**config.mk**
```make
export PLATFORM = asap7
export DESIGN_NAME = stream_traffic_gen_flat
export DESIGN_NICKNAME = d
export VERILOG_FILES = /design/src/rtl/stream_traffic_gen_if.sv /design/src/rtl/stream_traffic_gen.sv /design/src/flat_wrapper.sv
export SDC_FILE = /design/constraint.sdc
export NUM_CORES = 1
export LEC_CHECK = 0
export BUFFER_PORTS_ARGS = -buffer_cell BUFx4_ASAP7_75t_R
export CAP_MARGIN = 5
export CORE_MARGIN = 1
export CORE_UTILIZATION = 65
export CORNER = BC
export DETAILED_ROUTE_END_ITERATION = 8
export PLACE_DENSITY = 0.95
export SYNTH_ARGS = -nofsm -noshare
export SYNTH_HDL_FRONTEND = slang
export SYNTH_SLANG_ARGS = --single-unit
```
**constraint.sdc**
```tcl
# times in ps, capacitances in fF
create_clock -name clk -period 1290 [get_ports clk]
set_clock_uncertainty 5 [all_clocks]
set_input_delay 193.5 -clock clk [delete_from_list [all_inputs] [get_ports clk]]
set_output_delay 193.5 -clock clk [all_outputs]
set_load 3 [all_outputs]
```
**src/rtl/stream_traffic_gen_if.sv**
```systemverilog
`default_nettype none
// ============================================================================
// Interface   : stream_traffic_gen_if
// Description : valid/ready stream channel carrying payload and a LAST marker.
// Revision    : 1.0 - initial release
// ============================================================================
interface stream_traffic_gen_if #(
    parameter int DATA_W = 32
);
    logic [DATA_W-1:0] data;
    logic              valid;
    logic              ready;
    logic              last;

    modport master (output data, output valid, output last, input ready);
    modport slave  (input data, input valid, input last, output ready);
endinterface
`default_nettype wire

```
**src/rtl/stream_traffic_gen.sv**
```systemverilog
`default_nettype none
// ============================================================================
// Module      : stream_traffic_gen
// Description : Throttled valid/ready stream source with LFSR, incrementing or
//               fixed-pattern payload, bounded runs and an accepted-beat count.
// Revision    : 1.0 - initial release
// ============================================================================
module stream_traffic_gen #(
    parameter int          DATA_W  = 32,
    parameter int          CNT_W   = 16,
    parameter logic [31:0] SEED    = 32'h1ACE_B00C,
    parameter logic [31:0] PATTERN = 32'hA5A5_5A5A
) (
    input  logic                 clk,
    input  logic                 rst,
    input  logic                 enable,
    input  logic [1:0]           mode,
    input  logic [7:0]           throttle,
    input  logic [CNT_W-1:0]     num_beats,
    output logic [CNT_W-1:0]     sent_count,
    output logic                 done,
    stream_traffic_gen_if.master strm
);

    localparam logic [31:0]          c_taps    = 32'h8020_0003;
    localparam logic [31:0]          c_seed    = (SEED == 32'h0) ? 32'h1 : SEED;
    localparam int                   c_reps    = (DATA_W + 31) / 32;
    localparam logic [c_reps*32-1:0] c_pat_rep = {c_reps{PATTERN}};
    localparam logic [DATA_W-1:0]    c_pattern = c_pat_rep[DATA_W-1:0];
    localparam logic [CNT_W-1:0]     c_cnt_max = {CNT_W{1'b1}};

    typedef enum logic [1:0] {
        S_IDLE = 2'd0,
        S_RUN  = 2'd1,
        S_DONE = 2'd2
    } state_t;

    state_t              r_state;
    logic [31:0]         r_lfsr;
    logic [DATA_W-1:0]   r_data;
    logic                r_valid;
    logic                r_last;
    logic                r_done;
    logic [CNT_W-1:0]    r_cnt;
    logic [CNT_W-1:0]    r_num;
    logic [DATA_W-1:0]   r_inc;

    logic [31:0]         w_lfsr_next;
    logic [c_reps*32-1:0] w_rand_rep;
    logic [DATA_W-1:0]   w_rand;
    logic                w_xfer;
    logic                w_slot;
    logic                w_gate;
    logic                w_more;
    logic                w_is_last;
    logic [CNT_W-1:0]    w_cnt_next;
    logic [DATA_W-1:0]   w_inc_next;
    logic [DATA_W-1:0]   w_new_data;

    assign w_lfsr_next = {1'b0, r_lfsr[31:1]} ^ (r_lfsr[0] ? c_taps : 32'h0);
    assign w_rand_rep  = {c_reps{r_lfsr}};
    assign w_rand      = w_rand_rep[DATA_W-1:0];

    assign w_xfer     = r_valid & strm.ready;
    assign w_slot     = ~r_valid | w_xfer;
    assign w_gate     = (r_lfsr[7:0] >= throttle);
    assign w_cnt_next = (w_xfer && (r_cnt != c_cnt_max)) ? r_cnt + CNT_W'(1) : r_cnt;
    assign w_inc_next = w_xfer ? r_inc + DATA_W'(1) : r_inc;

    // Index of the beat about to be loaded is the post-transfer accepted count.
    assign w_more    = (r_num == '0) || (w_cnt_next < r_num);
    assign w_is_last = (r_num != '0) && (w_cnt_next == r_num - CNT_W'(1));

    always_comb begin
        w_new_data = w_rand;
        case (mode)
            2'd1:    w_new_data = w_inc_next;
            2'd2:    w_new_data = c_pattern;
            default: w_new_data = w_rand;
        endcase
    end

    always_ff @(posedge clk or posedge rst) begin
        if (rst) begin
            r_state <= S_IDLE;
            r_lfsr  <= c_seed;
            r_data  <= '0;
            r_valid <= 1'b0;
            r_last  <= 1'b0;
            r_done  <= 1'b0;
            r_cnt   <= '0;
            r_num   <= '0;
            r_inc   <= '0;
        end else begin
            r_lfsr <= w_lfsr_next;
            case (r_state)
                S_IDLE: begin
                    r_valid <= 1'b0;
                    r_last  <= 1'b0;
                    r_done  <= 1'b0;
                    if (enable) begin
                        r_state <= S_RUN;
                        r_cnt   <= '0;
                        r_inc   <= '0;
                        r_num   <= num_beats;
                    end
                end
                S_RUN: begin
                    if (w_xfer) begin
                        r_cnt <= w_cnt_next;
                        r_inc <= w_inc_next;
                    end
                    if (w_xfer && r_last) begin
                        r_state <= S_DONE;
                        r_valid <= 1'b0;
                        r_last  <= 1'b0;
                        r_done  <= 1'b1;
                    end else if (!enable) begin
                        // A pending beat stays offered until the sink takes it.
                        if (w_slot) begin
                            r_state <= S_IDLE;
                            r_valid <= 1'b0;
                            r_last  <= 1'b0;
                        end
                    end else if (w_slot) begin
                        if (w_more && w_gate) begin
                            r_valid <= 1'b1;
                            r_data  <= w_new_data;
                            r_last  <= w_is_last;
                        end else begin
                            r_valid <= 1'b0;
                            r_last  <= 1'b0;
                        end
                    end
                end
                S_DONE: begin
                    r_valid <= 1'b0;
                    r_last  <= 1'b0;
                    r_done  <= 1'b1;
                    if (!enable) begin
                        r_state <= S_IDLE;
                        r_done  <= 1'b0;
                    end
                end
                default: begin
                    r_state <= S_IDLE;
                    r_valid <= 1'b0;
                    r_last  <= 1'b0;
                    r_done  <= 1'b0;
                end
            endcase
        end
    end

    assign strm.data  = r_data;
    assign strm.valid = r_valid;
    assign strm.last  = r_last;
    assign sent_count = r_cnt;
    assign done       = r_done;

endmodule
`default_nettype wire

```
**src/flat_wrapper.sv**
```systemverilog
// flat-port wrapper written by rule: the top's interface ports become plain ports
module stream_traffic_gen_flat 
#(
    parameter int          DATA_W  = 32,
    parameter int          CNT_W   = 16,
    parameter logic [31:0] SEED    = 32'h1ACE_B00C,
    parameter logic [31:0] PATTERN = 32'hA5A5_5A5A
)
  (clk, rst, enable, mode, throttle, num_beats, sent_count, done, strm_data, strm_valid, strm_last, strm_ready);
  stream_traffic_gen_if #(.DATA_W(DATA_W)) strm_i ();
  input  logic clk;
  input  logic rst;
  input  logic enable;
  input  logic [1:0] mode;
  input  logic [7:0] throttle;
  input  logic [CNT_W-1:0] num_beats;
  output logic [CNT_W-1:0] sent_count;
  output logic done;
  output wire logic [$bits(strm_i.data)-1:0] strm_data;
  output wire logic [$bits(strm_i.valid)-1:0] strm_valid;
  output wire logic [$bits(strm_i.last)-1:0] strm_last;
  input wire logic [$bits(strm_i.ready)-1:0] strm_ready;
  assign strm_data = strm_i.data;
  assign strm_valid = strm_i.valid;
  assign strm_last = strm_i.last;
  assign strm_i.ready = strm_ready;
  stream_traffic_gen #(.DATA_W(DATA_W), .CNT_W(CNT_W), .SEED(SEED), .PATTERN(PATTERN)) u_core (.clk(clk), .rst(rst), .enable(enable), .mode(mode), .throttle(throttle), .num_beats(num_beats), .sent_count(sent_count), .done(done), .strm(strm_i));
endmodule
```
Yosys cells after proc, flatten, opt, wreduce, memory -nomap -nowiden
Index checks and enable logic that the tools add are counted.

storage, ports and cells
  bits in registers = 133
  word-level logic and storage cells = 74

operators by class
  bitwise logic cells = 5
  reductions and logical operators = 13
  equal/unequal tests = 12
  $lt $le $gt $ge = 2
  $add $sub $neg = 3
  multiplexer cells = 30

operator list
  kind                                                                      count
  32-bit 2-to-1 mux                                                         4
  32-bit case mux with 2 select lines                                       2
  16-bit 2-to-1 mux                                                         3
  32-bit by 1-bit adder with 32-bit output (second input constant)          1
  16-bit case mux with 2 select lines                                       1
  31-bit by 32-bit bitwise XOR with 32-bit output                           1
  16-bit by 1-bit adder with 16-bit output (second input constant)          1
  16-bit == test                                                            1
  16-bit logical NOT                                                        1
  16-bit less-than comparator                                               1
  16-bit inequality test (second input constant)                            1
  16-bit nonzero test                                                       1
  16-bit by 1-bit subtractor with 16-bit output (second input constant)     1
  1-bit 2-to-1 mux                                                          13
  2-bit 2-to-1 mux                                                          5
  8-bit >= comparator                                                       1
  2-bit case mux with 3 select lines                                        1
  5-bit AND reduction                                                       1
  2-bit by 1-bit == test with 1-bit output (second input constant)          2
  2-bit == test (second input constant)                                     2
  1-bit logical AND                                                         4
  2-bit by 1-bit inequality test with 1-bit output (second input constant)  2
  2-bit inequality test (second input constant)                             2
  4-bit AND reduction                                                       1
  11 further kinds                                                          12

Logic depth before layout (Yosys ltp)
Gate-level depths: netlist (run 1).

  depth after elaboration = 11
  mapped depth = 14
  depth with buffers taken out = 10

Worst setup path before layout (run 1)
No wires, ideal clock.

  kind = input to register
  start point = input strm_ready
  end point = register u_core.r_data[10], in the netlist u_core.strm.data[10]
  path buffers = 1
  cell stages on the path = 11
  data arrival time = 478.8 ps
  path slack = 791.6 ps
  required time = 1,270.3 ps
  cell sequence = INVx1 -> OR5x1 -> OR4x1 -> XNOR2x2 -> XOR2x2 -> AND4x1 -> AND5x1 -> AOI221x1 -> NAND2x2 -> BUFx3 -> OA21x2

on the way
  word-level cells in the longest chain between the ends = 7
  elaborated cells on any way between the ends = 12

ends and longest elaborated chain
  item                                  line                       text
  start: declaration                    flat_wrapper.sv:22         input wire logic [$bits(strm_i.ready)-1:0] strm_ready;
  1-bit AND *                           stream_traffic_gen.sv:64   assign w_xfer = r_valid & strm.ready;
  1-bit logical AND                     stream_traffic_gen.sv:67   assign w_cnt_next = (w_xfer && (r_cnt != c_cnt_max)) ? r_cnt + CNT_W'(1) : r_cnt;
  16-bit 2-to-1 mux                     stream_traffic_gen.sv:67
  16-bit less-than comparator           stream_traffic_gen.sv:71   assign w_more = (r_num == '0) || (w_cnt_next < r_num);
  1-bit logical OR                      stream_traffic_gen.sv:71
  1-bit logical AND                     stream_traffic_gen.sv:126  if (w_more && w_gate) begin
  5-bit AND reduction (no source line)  --
  end signal: assignment                stream_traffic_gen.sv:128  r_data <= w_new_data;
  end: declaration                      stream_traffic_gen.sv:40   logic [DATA_W-1:0] r_data;

Every way passes the cells marked *; elsewhere a longest branch is shown, timed or not.
A chain may end at the register's enable or synchronous reset.

Worst setup path in the final report (run 1)
  start point = input strm_ready
  end point = register u_core.r_data[7], in the netlist u_core.strm.data[7]

The elaborated chain is that of the path after synthesis.

==> qor.txt, run 1 <==
SETUP PATH
------------------------------------------------------------------------------------------------------
Worst EP required .......................................................................      1328 ps
Critical path endpoint category .........................................................     register
Arrival time of the worst setup path ....................................................       589 ps
Type of origin of the critical path .....................................................   input port
Critical path start-end classification ..................................................    in -> reg
Max FO, Critical Path ...................................................................           34

FINISH
------------------------------------------------------------------------------------------------------
Area occupied by registers ..............................................................   50.4 sq um
Ant diodes ..............................................................................            0
Fillers .................................................................................          744
Area of the multi-input gates ...........................................................   58.1 sq um
Area of all placed cells without fillers ................................................    136 sq um
Number of nets at the end of the flow ...................................................        1,041
Share of cells above drive strength 1 ...................................................        28.4%
Synth-to-Final Area Change ..............................................................        15.8%

PWR
------------------------------------------------------------------------------------------------------
Peak supply drop ........................................................................      1.11 mV
Combinational share of power ............................................................        21.7%
Power Dens Cells ........................................................................ 2860 nW/um^2
Share of power burned in the clock network ..............................................        43.2%
Sequential Power Share ..................................................................        35.1%
Leakage dissipation .....................................................................      74.6 nW
Net Sw Frac .............................................................................        32.9%
Internal cell power .....................................................................     0.262 mW
Switching pwr ...........................................................................     0.129 mW

STATUS
------------------------------------------------------------------------------------------------------
Outcome ................................................................................. finished clean

FLOORPLANNING
------------------------------------------------------------------------------------------------------
Die Footprint ...........................................................................    239 sq um
Die outline width .......................................................................      15.5 um
Core Region .............................................................................    177 sq um
Initial cell density of the core ........................................................        66.4%
Std-Cell Rows ...........................................................................           49
IO Pins .................................................................................           81
Overall die height ......................................................................      15.5 um

GLOBAL ROUTE
------------------------------------------------------------------------------------------------------
Total global-route track usage ..........................................................        12.1%
Pin count of the biggest net entering global routing ....................................           77
Global-route wire length before repair ..................................................      3.80 mm
Vias in the first global route ..........................................................        7,619
Total gr overflow .......................................................................            0

CTS
------------------------------------------------------------------------------------------------------
Number of buffers inserted by hold repair at cts ........................................            0
Clock latency at the later pin of the worst-skew pair ...................................        63 ps
TritonCTS Sinks .........................................................................          133
Clock transition at the register clock pins on the worst setup and hold paths after CTS .        12 ps
Post-CTS setup-driven buffer insertion count ............................................            0
CTS-repair resized insts ................................................................            0
Maximum number of buffers from clock root to sink .......................................            2
Root buffer selected by CTS ............................................................. BUFx4_ASAP7_75t_R
Number of buffers inserted during clock tree synthesis ..................................           17
Clock tree from TritonCTS ...............................................................        built
H-tree level count ......................................................................            4

YOSYS
------------------------------------------------------------------------------------------------------
Top post-synthesis cells by area ........................................................ DFFASRHQNx1_ASAP7_75t_R, XNOR2x2_ASAP7_75t_R, AO21x1_ASAP7_75t_R
Sequential element share of the synthesized area ........................................        42.8%
Average footprint of a synthesized cell .................................................  0.142 sq um
Area of the mapped netlist ..............................................................    118 sq um
Post-synthesis instance total ...........................................................          830
Ys Warns ................................................................................            1
Count of state elements after synthesis .................................................          133
Synth top area share ....................................................................        42.8%
Number of unique standard cell types used by synthesis ..................................           41
Library cell with the largest summed area after synthesis ............................... DFFASRHQNx1_ASAP7_75t_R

TIMING
------------------------------------------------------------------------------------------------------
Hold violation count in the final report ................................................            0
Post-route minimum period ...............................................................       551 ps
Transition time at the pin with the least slew margin ...................................       202 ps
Unrepaired setup endpoints after global routing .........................................           no
Final period utilization ................................................................        42.7%
# setup viols final .....................................................................            0
Number of pins exceeding their max-slew limit in the final report .......................            0
Final critical-path setup slack .........................................................       739 ps
Final sum of negative setup slack .......................................................         0 ps
Smallest hold slack .....................................................................      26.1 ps
Worst-case headroom to the max-slew limit ...............................................        36.9%
Maximum frequency from static timing analysis ...........................................     1820 MHz

ROUTE
------------------------------------------------------------------------------------------------------
Routed WL ...............................................................................      2.36 mm
Average wire length per cell after detail routing .......................................      2.10 um
Avg Vias per Cell .......................................................................         7.60
DR DRC count ............................................................................            0
Number of violations reported at the end of detailed-routing iteration 0 ................          332
Number of detailed-route iterations in the first pass ...................................            4
Antenna-violating nets left .............................................................            0
Via count ...............................................................................        8,530

PLACEMENT
------------------------------------------------------------------------------------------------------
Port buffer count .......................................................................           80
RePlAce Congestion ......................................................................        0.575
Setup slack after placement .............................................................       696 ps
Final HPWL DP ...........................................................................      1.67 mm
Total cell area at the placement stage ..................................................    131 sq um

FLOW RUN
------------------------------------------------------------------------------------------------------
Number of violations of the max-capacitance limit .......................................            0

MIN PATH
------------------------------------------------------------------------------------------------------
Hold Path Class .........................................................................   reg -> reg

[synth_stat cells, drive strengths merged]
cell         n
AO21        70
TIEHI        1
OAI21       22
NOR2        12
NAND3        1
AOI22        8
AO32        15
AOI221       1
XNOR2       51
AND2        16
MAJ          3
BUF         53
OR4         24
AO221        2
AO31         1
DFFASRHQN  133
OR3         34
AO33         2
NAND2       40
AOI21       24
NOR3         1
OA211       10
XOR2        14
OAI22       14
OR2         17
AND3        49
AND4        13
INV        113
AO22        14
OA22         5
AOI211       2
AND5         4
OR5          8
OA21        53
[final cells by class]
cell class	instances	area share (%)
clock buffers	21	3.11
clock inverters	11	1.06
inverters	113	3.65
multi-input cells	530	42.7
flip-flops and latches	133	37.0
well taps	98	2.10
tie cells	133	4.27
repair buffers	83	6.18
[metrics by stage]
| stage | power, mW | util [%] | std cells |
|---|---|---|---|
| after floorplan | 0.212 | - | 962 |
| after global placement | 0.221 | 73.7 | 1090 |
| after detailed placement | 0.223 | 73.7 | 1090 |
| after CTS | 0.390 | 76.9 | 1122 |
| after global routing | 0.400 | 76.9 | 1122 |
| final | 0.390 | 76.9 | 1122 |
[state kept, by name, summed over array words and instances (netlist names)]
name	flops
u_core.done	1
u_core.strm.valid	1
u_core.strm.last	1
u_core.r_lfsr	32
u_core.r_num	16
u_core.r_inc	32
u_core.r_state	2
u_core.sent_count	16
u_core.strm.data	32
[cell families after synthesis]
| logic type | after synthesis | synth area share, % |
|---|---|---|
| fa+ha+maj | 3 | 0.334 |
| compound gates | 243 | 23.0 |
| xor+xnor | 65 | 8.89 |
| other cells | 1 | 0.0372 |
| simple gates | 219 | 17.2 |
| flops | 133 | 42.8 |
| buf+inv | 166 | 7.72 |
[worst paths after layout]
path	startpoint	endpoint	cells after the start	slack (ps)
hold reg to reg	u_core.r_lfsr[10]$_DFF_PP0_	u_core.r_lfsr[9]$_DFF_PP0_	1	26
setup / recovery	strm_ready	u_core.strm.data[7]$_DFFE_PP0P_	12	739
setup reg to reg	u_core.sent_count[2]$_DFFE_PP0P_	u_core.strm.data[7]$_DFFE_PP0P_	11	798
min in group asynchronous	rst	u_core.strm.data[3]$_DFFE_PP0P_	2	160
hold / removal	u_core.r_lfsr[10]$_DFF_PP0_	u_core.r_lfsr[9]$_DFF_PP0_	1	26
max in group asynchronous	rst	u_core.r_lfsr[13]$_DFF_PP1_	3	937
[critical path, cell delays in order]
cell,delay (ps)
BUFx4_ASAP7_75t_R,19
INVx1_ASAP7_75t_R,15
OR5x1_ASAP7_75t_R,46
OR4x1_ASAP7_75t_R,31
XNOR2x2_ASAP7_75t_R,25
XOR2x2_ASAP7_75t_R,30
AND4x1_ASAP7_75t_R,22
AND5x1_ASAP7_75t_R,31
AOI221x1_ASAP7_75t_R,12
BUFx3_ASAP7_75t_R,31
NAND2x2_ASAP7_75t_R,73
OA21x2_ASAP7_75t_R,34
[layout by cell type, fill, tap and decap left out, types with 12 or more instances in the layout]
master and count:
DFFASRHQNx1_ASAP7_75t_R 133, AO22x1_ASAP7_75t_R 14, NAND2x1_ASAP7_75t_R 39, AOI21x1_ASAP7_75t_R 24, AO32x1_ASAP7_75t_R 15, TIEHIx1_ASAP7_75t_R 133
OR2x2_ASAP7_75t_R 17, OR3x1_ASAP7_75t_R 34, XNOR2x2_ASAP7_75t_R 49, XOR2x2_ASAP7_75t_R 13, AND2x2_ASAP7_75t_R 16, OA21x2_ASAP7_75t_R 53
OAI22x1_ASAP7_75t_R 14, INVx1_ASAP7_75t_R 112, OAI21x1_ASAP7_75t_R 22, AND3x1_ASAP7_75t_R 49, AND4x1_ASAP7_75t_R 13, AO21x1_ASAP7_75t_R 65
BUFx10_ASAP7_75t_R 16, OR4x1_ASAP7_75t_R 24, BUFx4_ASAP7_75t_R 81, NOR2x1_ASAP7_75t_R 12
[layer usage]
layer | track usage (%) | up-vias | routed length [um]
M7 | 0 | - | 0
M6 | 0 | 0 | 0
M5 | 2.63 | 0 | 49
M4 | 2.71 | 56 | 330
M3 | 24.5 | 754 | 1210
M2 | 29.1 | 4623 | 768
M1 | - | 3097 | -
[power groups by stage]
stage                     sequential, mW  clock (mW)  combinational [mW]
final                              0.137       0.169              0.0847
after global routing               0.138       0.174              0.0882
after CTS                          0.137       0.169              0.0842
after detailed placement           0.139           0              0.0837
after global placement             0.139           0              0.0823
after floorplan                    0.130           0              0.0813
Note: power is estimated with default switching activity, not from simulation.
==> run 2, diff against run 1 <==
--- a/config.mk
+++ b/config.mk
@@ -5,13 +5,14 @@
 export SDC_FILE = /design/constraint.sdc
 export NUM_CORES = 1
 export LEC_CHECK = 0
+export ABC_AREA = 1
 export BUFFER_PORTS_ARGS = -buffer_cell BUFx4_ASAP7_75t_R
 export CAP_MARGIN = 5
 export CORE_MARGIN = 1
-export CORE_UTILIZATION = 65
+export CORE_UTILIZATION = 55
 export CORNER = BC
 export DETAILED_ROUTE_END_ITERATION = 8
-export PLACE_DENSITY = 0.95
+export PLACE_DENSITY = 0.86
 export SYNTH_ARGS = -nofsm -noshare
 export SYNTH_HDL_FRONTEND = slang
 export SYNTH_SLANG_ARGS = --single-unit
==> constraint.sdc (replaced) <==
# times in ps, capacitances in fF
create_clock -name clk -period 495 [get_ports clk]
set_clock_uncertainty 5 [all_clocks]
set_input_delay 74.25 -clock clk [delete_from_list [all_inputs] [get_ports clk]]
set_output_delay 74.25 -clock clk [all_outputs]
set_load 3 [all_outputs]
==> run 2 against run 1 <==
Effect of this change:
- critical path depth increased by 6
- die area is 24% higher
- largest power group unchanged
- critical endpoint is now u_core.strm.data[27]$_DFFE_PP0P_
- register-to-register slack worse by 720 ps
==> qor.txt, run 2 <==
ROUTE
------------------------------------------------------------------------------------------------------
Avg Vias per Cell .......................................................................         6.80   was 7.60
Number of detailed-route iterations in the first pass ...................................            4   unchanged
Number of violations reported at the end of detailed-routing iteration 0 ................          224   was 332
Via count ...............................................................................        8,385   was 8,530
Average wire length per cell after detail routing .......................................      1.90 um   was 2.10 um
Routed WL ...............................................................................      2.34 mm   was 2.36 mm
DR DRC count ............................................................................            0   unchanged
Antenna-violating nets left .............................................................            0   unchanged

YOSYS
------------------------------------------------------------------------------------------------------
Library cell with the largest summed area after synthesis ............................... DFFASRHQNx1_ASAP7_75t_R   unchanged
Synth top area share ....................................................................        39.8%   was 42.8%
Ranking of synthesized cells by instance count .......................................... INVx1_ASAP7_75t_R, DFFASRHQNx1_ASAP7_75t_R, NAND2x1_ASAP7_75t_R   was DFFASRHQNx1_ASAP7_75t_R, INVx1_ASAP7_75t_R, AO21x1_ASAP7_75t_R
Average footprint of a synthesized cell .................................................  0.139 sq um   was 0.142 sq um
Top_reg_cell synth ...................................................................... DFFASRHQNx1_ASAP7_75t_R   unchanged
Count of state elements after synthesis .................................................          133   unchanged
Sequential element share of the synthesized area ........................................        39.8%   was 42.8%
Synth async-reset ratio .................................................................         100%   unchanged
Ys Warns ................................................................................            1   unchanged
Leading cell type by number of instances after synthesis ................................ INVx1_ASAP7_75t_R   was DFFASRHQNx1_ASAP7_75t_R
Top post-synthesis cells by area ........................................................ DFFASRHQNx1_ASAP7_75t_R, NAND3x1_ASAP7_75t_R, NAND2x1_ASAP7_75t_R   was DFFASRHQNx1_ASAP7_75t_R, XNOR2x2_ASAP7_75t_R, AO21x1_ASAP7_75t_R
Area of the mapped netlist ..............................................................    127 sq um   was 118 sq um
Number of unique standard cell types used by synthesis ..................................           36   was 41
Post-synthesis instance total ...........................................................          909   was 830

GLOBAL ROUTE
------------------------------------------------------------------------------------------------------
Total gr overflow .......................................................................            0   unchanged
Total global-route track usage ..........................................................        9.93%   was 12.1%
Pin count of the biggest net entering global routing ....................................           72   was 77
Vias in the first global route ..........................................................        7,916   was 7,619
Global-route wire length before repair ..................................................      3.86 mm   was 3.80 mm

PLACEMENT
------------------------------------------------------------------------------------------------------
Port buffer count .......................................................................           80   unchanged
Cell total after placement ..............................................................        1,201   was 1,090
Final HPWL DP ...........................................................................      1.75 mm   was 1.67 mm
RePlAce Congestion ......................................................................        0.560   was 0.575
Setup slack after placement .............................................................      63.5 ps   was 696 ps

FLOW RUN
------------------------------------------------------------------------------------------------------
Number of violations of the max-capacitance limit .......................................            0   unchanged

SETUP PATH
------------------------------------------------------------------------------------------------------
Worst EP required .......................................................................       538 ps   was 1328 ps
Critical register-to-register path startpoint ........................................... u_core.sent_count[9]$_DFFE_PP0P_   was u_core.sent_count[2]$_DFFE_PP0P_
Number of cells on the critical path ....................................................           18   was 12
Type of origin of the critical path .....................................................     register   was input port
Critical path endpoint category .........................................................     register   unchanged
End of the worst register-to-register path .............................................. u_core.strm.data[27]$_DFFE_PP0P_   was u_core.strm.data[7]$_DFFE_PP0P_
Sum of buffers and inverters on the critical path .......................................            2   was 3
Critical path start-end classification ..................................................   reg -> reg   was in -> reg
Arrival time of the worst setup path ....................................................       455 ps   was 589 ps
Max FO, Critical Path ...................................................................           19   was 34
Slowest CP cell ......................................................................... DFFASRHQNx1_ASAP7_75t_R   was NAND2x2_ASAP7_75t_R
Critical path's top delay family ........................................................ simple AND/OR/NAND/NOR gates   unchanged
Number of cells on the worst reg-to-reg path ............................................           18   was 11
Cell-by-cell listing of the critical path ............................................... NOR2x2, NAND2x1, NOR2x1, AOI21x1, BUFx3, NAND2x1, OAI21x1, NAND2x1, NAND2x1, AOI21x1, AOI21x1, OAI21x1, NAND2x1, NAND2x1, AOI21x1, BUFx6f, NAND3x1, NAND2x1   was BUFx4, INVx1, OR5x1, OR4x1, XNOR2x2, XOR2x2, AND4x1, AND5x1, AOI221x1, BUFx3, NAND2x2, OA21x2
CP peak stage delay .....................................................................        56 ps   was 73 ps
Most common cell on crit path ........................................................... NAND2x1_ASAP7_75t_R
Setup slack of the worst register-to-register path ......................................        83 ps   was 798 ps

STATUS
------------------------------------------------------------------------------------------------------
Outcome ................................................................................. finished clean   unchanged

FINISH
------------------------------------------------------------------------------------------------------
Synth-to-Final Area Change ..............................................................        17.1%   was 15.8%
Number of nets at the end of the flow ...................................................        1,140   was 1,041
Ant diodes ..............................................................................            0   unchanged
Final cell count without fillers ........................................................        1,233   was 1,122
Share of cells above drive strength 1 ...................................................        19.9%   was 28.4%
Commonest cells after routing, fill and taps aside ...................................... INVx1_ASAP7_75t_R, DFFASRHQNx1_ASAP7_75t_R, TIEHIx1_ASAP7_75t_R, NAND2x1_ASAP7_75t_R, NOR2x1_ASAP7_75t_R   was DFFASRHQNx1_ASAP7_75t_R, TIEHIx1_ASAP7_75t_R, INVx1_ASAP7_75t_R, BUFx4_ASAP7_75t_R, AO21x1_ASAP7_75t_R
Commonest non-fill, non-tap cell in the layout .......................................... INVx1_ASAP7_75t_R

FLOORPLANNING
------------------------------------------------------------------------------------------------------
Initial cell density of the core ........................................................        56.5%   was 66.4%
Overall die height ......................................................................      17.2 um   was 15.5 um
Std-Cell Rows ...........................................................................           55   was 49
Die outline width .......................................................................      17.2 um   was 15.5 um
IO Pins .................................................................................           81   unchanged
Die Footprint ...........................................................................    295 sq um   was 239 sq um
Core Region .............................................................................    225 sq um   was 177 sq um

PWR
------------------------------------------------------------------------------------------------------
Net Sw Frac .............................................................................        37.5%   was 32.9%
Switching pwr ...........................................................................     0.329 mW   was 0.129 mW
Share of power burned in the clock network ..............................................        49.4%   was 43.2%
Power Dens Cells ........................................................................ 5910 nW/um^2   was 2860 nW/um^2
Peak supply drop ........................................................................      2.38 mV   was 1.11 mV
Leakage dissipation .....................................................................      74.4 nW   was 74.6 nW
Sequential Power Share ..................................................................        31.3%   was 35.1%
Combinational share of power ............................................................        19.3%   was 21.7%
Internal cell power .....................................................................     0.548 mW   was 0.262 mW

TIMING
------------------------------------------------------------------------------------------------------
Maximum frequency from static timing analysis ...........................................     2430 MHz
Worst-case headroom to the max-slew limit ...............................................        14.1%   was 36.9%
Final critical-path setup slack .........................................................      83.3 ps   was 739 ps
Unrepaired setup endpoints after global routing .........................................           no   unchanged
Final sum of negative setup slack .......................................................         0 ps   unchanged
Transition time at the pin with the least slew margin ...................................       275 ps   was 202 ps
Post-route minimum period ...............................................................       412 ps
Hold violation count in the final report ................................................            0   unchanged
Number of pins exceeding their max-slew limit in the final report .......................            0   unchanged
Final period utilization ................................................................        83.2%
# setup viols final .....................................................................            0   unchanged

CTS
------------------------------------------------------------------------------------------------------
Clock latency at the later pin of the worst-skew pair ...................................        63 ps   about the same
Root buffer selected by CTS ............................................................. BUFx4_ASAP7_75t_R   unchanged
Number of buffers inserted during clock tree synthesis ..................................           17   unchanged
Clock transition at the register clock pins on the worst setup and hold paths after CTS .        14 ps   was 12 ps
Number of buffers inserted by hold repair at cts ........................................            0   unchanged
Post-CTS setup-driven buffer insertion count ............................................            0   unchanged
Clock tree from TritonCTS ...............................................................        built   unchanged
H-tree level count ......................................................................            4   unchanged
TritonCTS Sinks .........................................................................          133   unchanged
CTS-repair resized insts ................................................................            0   unchanged
Maximum number of buffers from clock root to sink .......................................            2   unchanged

MIN PATH
------------------------------------------------------------------------------------------------------
Worst hold path stage count .............................................................            2   was 1
Worst hold endpoint ..................................................................... u_core.r_num[14]$_DFFE_PP0P_   was u_core.r_lfsr[9]$_DFF_PP0_
Hold Path Class .........................................................................    in -> reg   was reg -> reg
Hold Startpoint ......................................................................... num_beats[14]   was u_core.r_lfsr[10]$_DFF_PP0_

[run 2: power by group through the flow]
stage          sequential (mW)  clock [mW]  combinational, mW
3_3_place_gp             0.280           0              0.167
3_5_place_dp             0.281           0              0.168
4_1_cts                  0.275       0.436              0.169
5_1_grt                  0.276       0.450              0.178
6_report                 0.275       0.433              0.169
2_1_floorplan            0.266           0              0.162
[run 2: logic make-up after synthesis]
logic type	synth area share (%)
simple gates	25.0
compound gates	19.9
buf+inv	8.32
flops	39.8
xor+xnor	6.85
fa+ha+maj	0.207
other cells	0.0345
[run 2: metrics by stage]
stage	util, %	cell area, sq um	power [mW]	hold WS (ps)
after floorplan	-	133	0.428	27.1
after global placement	63.2	142	0.447	27.8
after detailed placement	63.2	142	0.449	28.4
after CTS	66.1	148	0.880	22.3
after global routing	66.1	148	0.904	20.1
final	66.1	148	0.878	23.1
[run 2: per-layer routing]
| metal | wire length (um) | up-vias | global-route usage [%] | part of all wire, % |
|---|---|---|---|---|
| M4 | 229 | 55 | 2.15 | 9.8 |
| M6 | 0 | 0 | 0 | 0 |
| M1 | - | 3211 | - | - |
| M7 | 0 | - | 0 | 0 |
| M2 | 851 | 4638 | 23.2 | 36 |
| M3 | 1210 | 481 | 20.9 | 52 |
| M5 | 48 | 0 | 2.18 | 2.1 |
[run 2: layout make-up]
cell class,instances,area [sq um]
Fill cell,1077,76.1
Multi-Input combinational cell,571,65.8
Sequential cell,133,50.4
Timing Repair Buffer,93,9.54
Inverter,161,7.10
Tie cell,133,5.82
Clock buffer,18,3.60
Tap cell,110,3.21
Clock inverter,14,3.02
[run 2: worst max-delay path by stage]
| stage | startpoint | end | slack (ps) |
|---|---|---|---|
| finish | u_core.sent_count[9]$_DFFE_PP0P_ | u_core.strm.data[27]$_DFFE_PP0P_ | 83 |
| global route | u_core.sent_count[9]$_DFFE_PP0P_ | u_core.strm.data[8]$_DFFE_PP0P_ | 68 |
| CTS | u_core.sent_count[9]$_DFFE_PP0P_ | u_core.strm.data[8]$_DFFE_PP0P_ | 86 |
| detailed placement | strm_ready | u_core.strm.data[20]$_DFFE_PP0P_ | 64 |
| global placement | strm_ready | u_core.strm.data[26]$_DFFE_PP0P_ | 70 |
| floorplan | rst | u_core.r_lfsr[12]$_DFF_PP1_ | 56 |
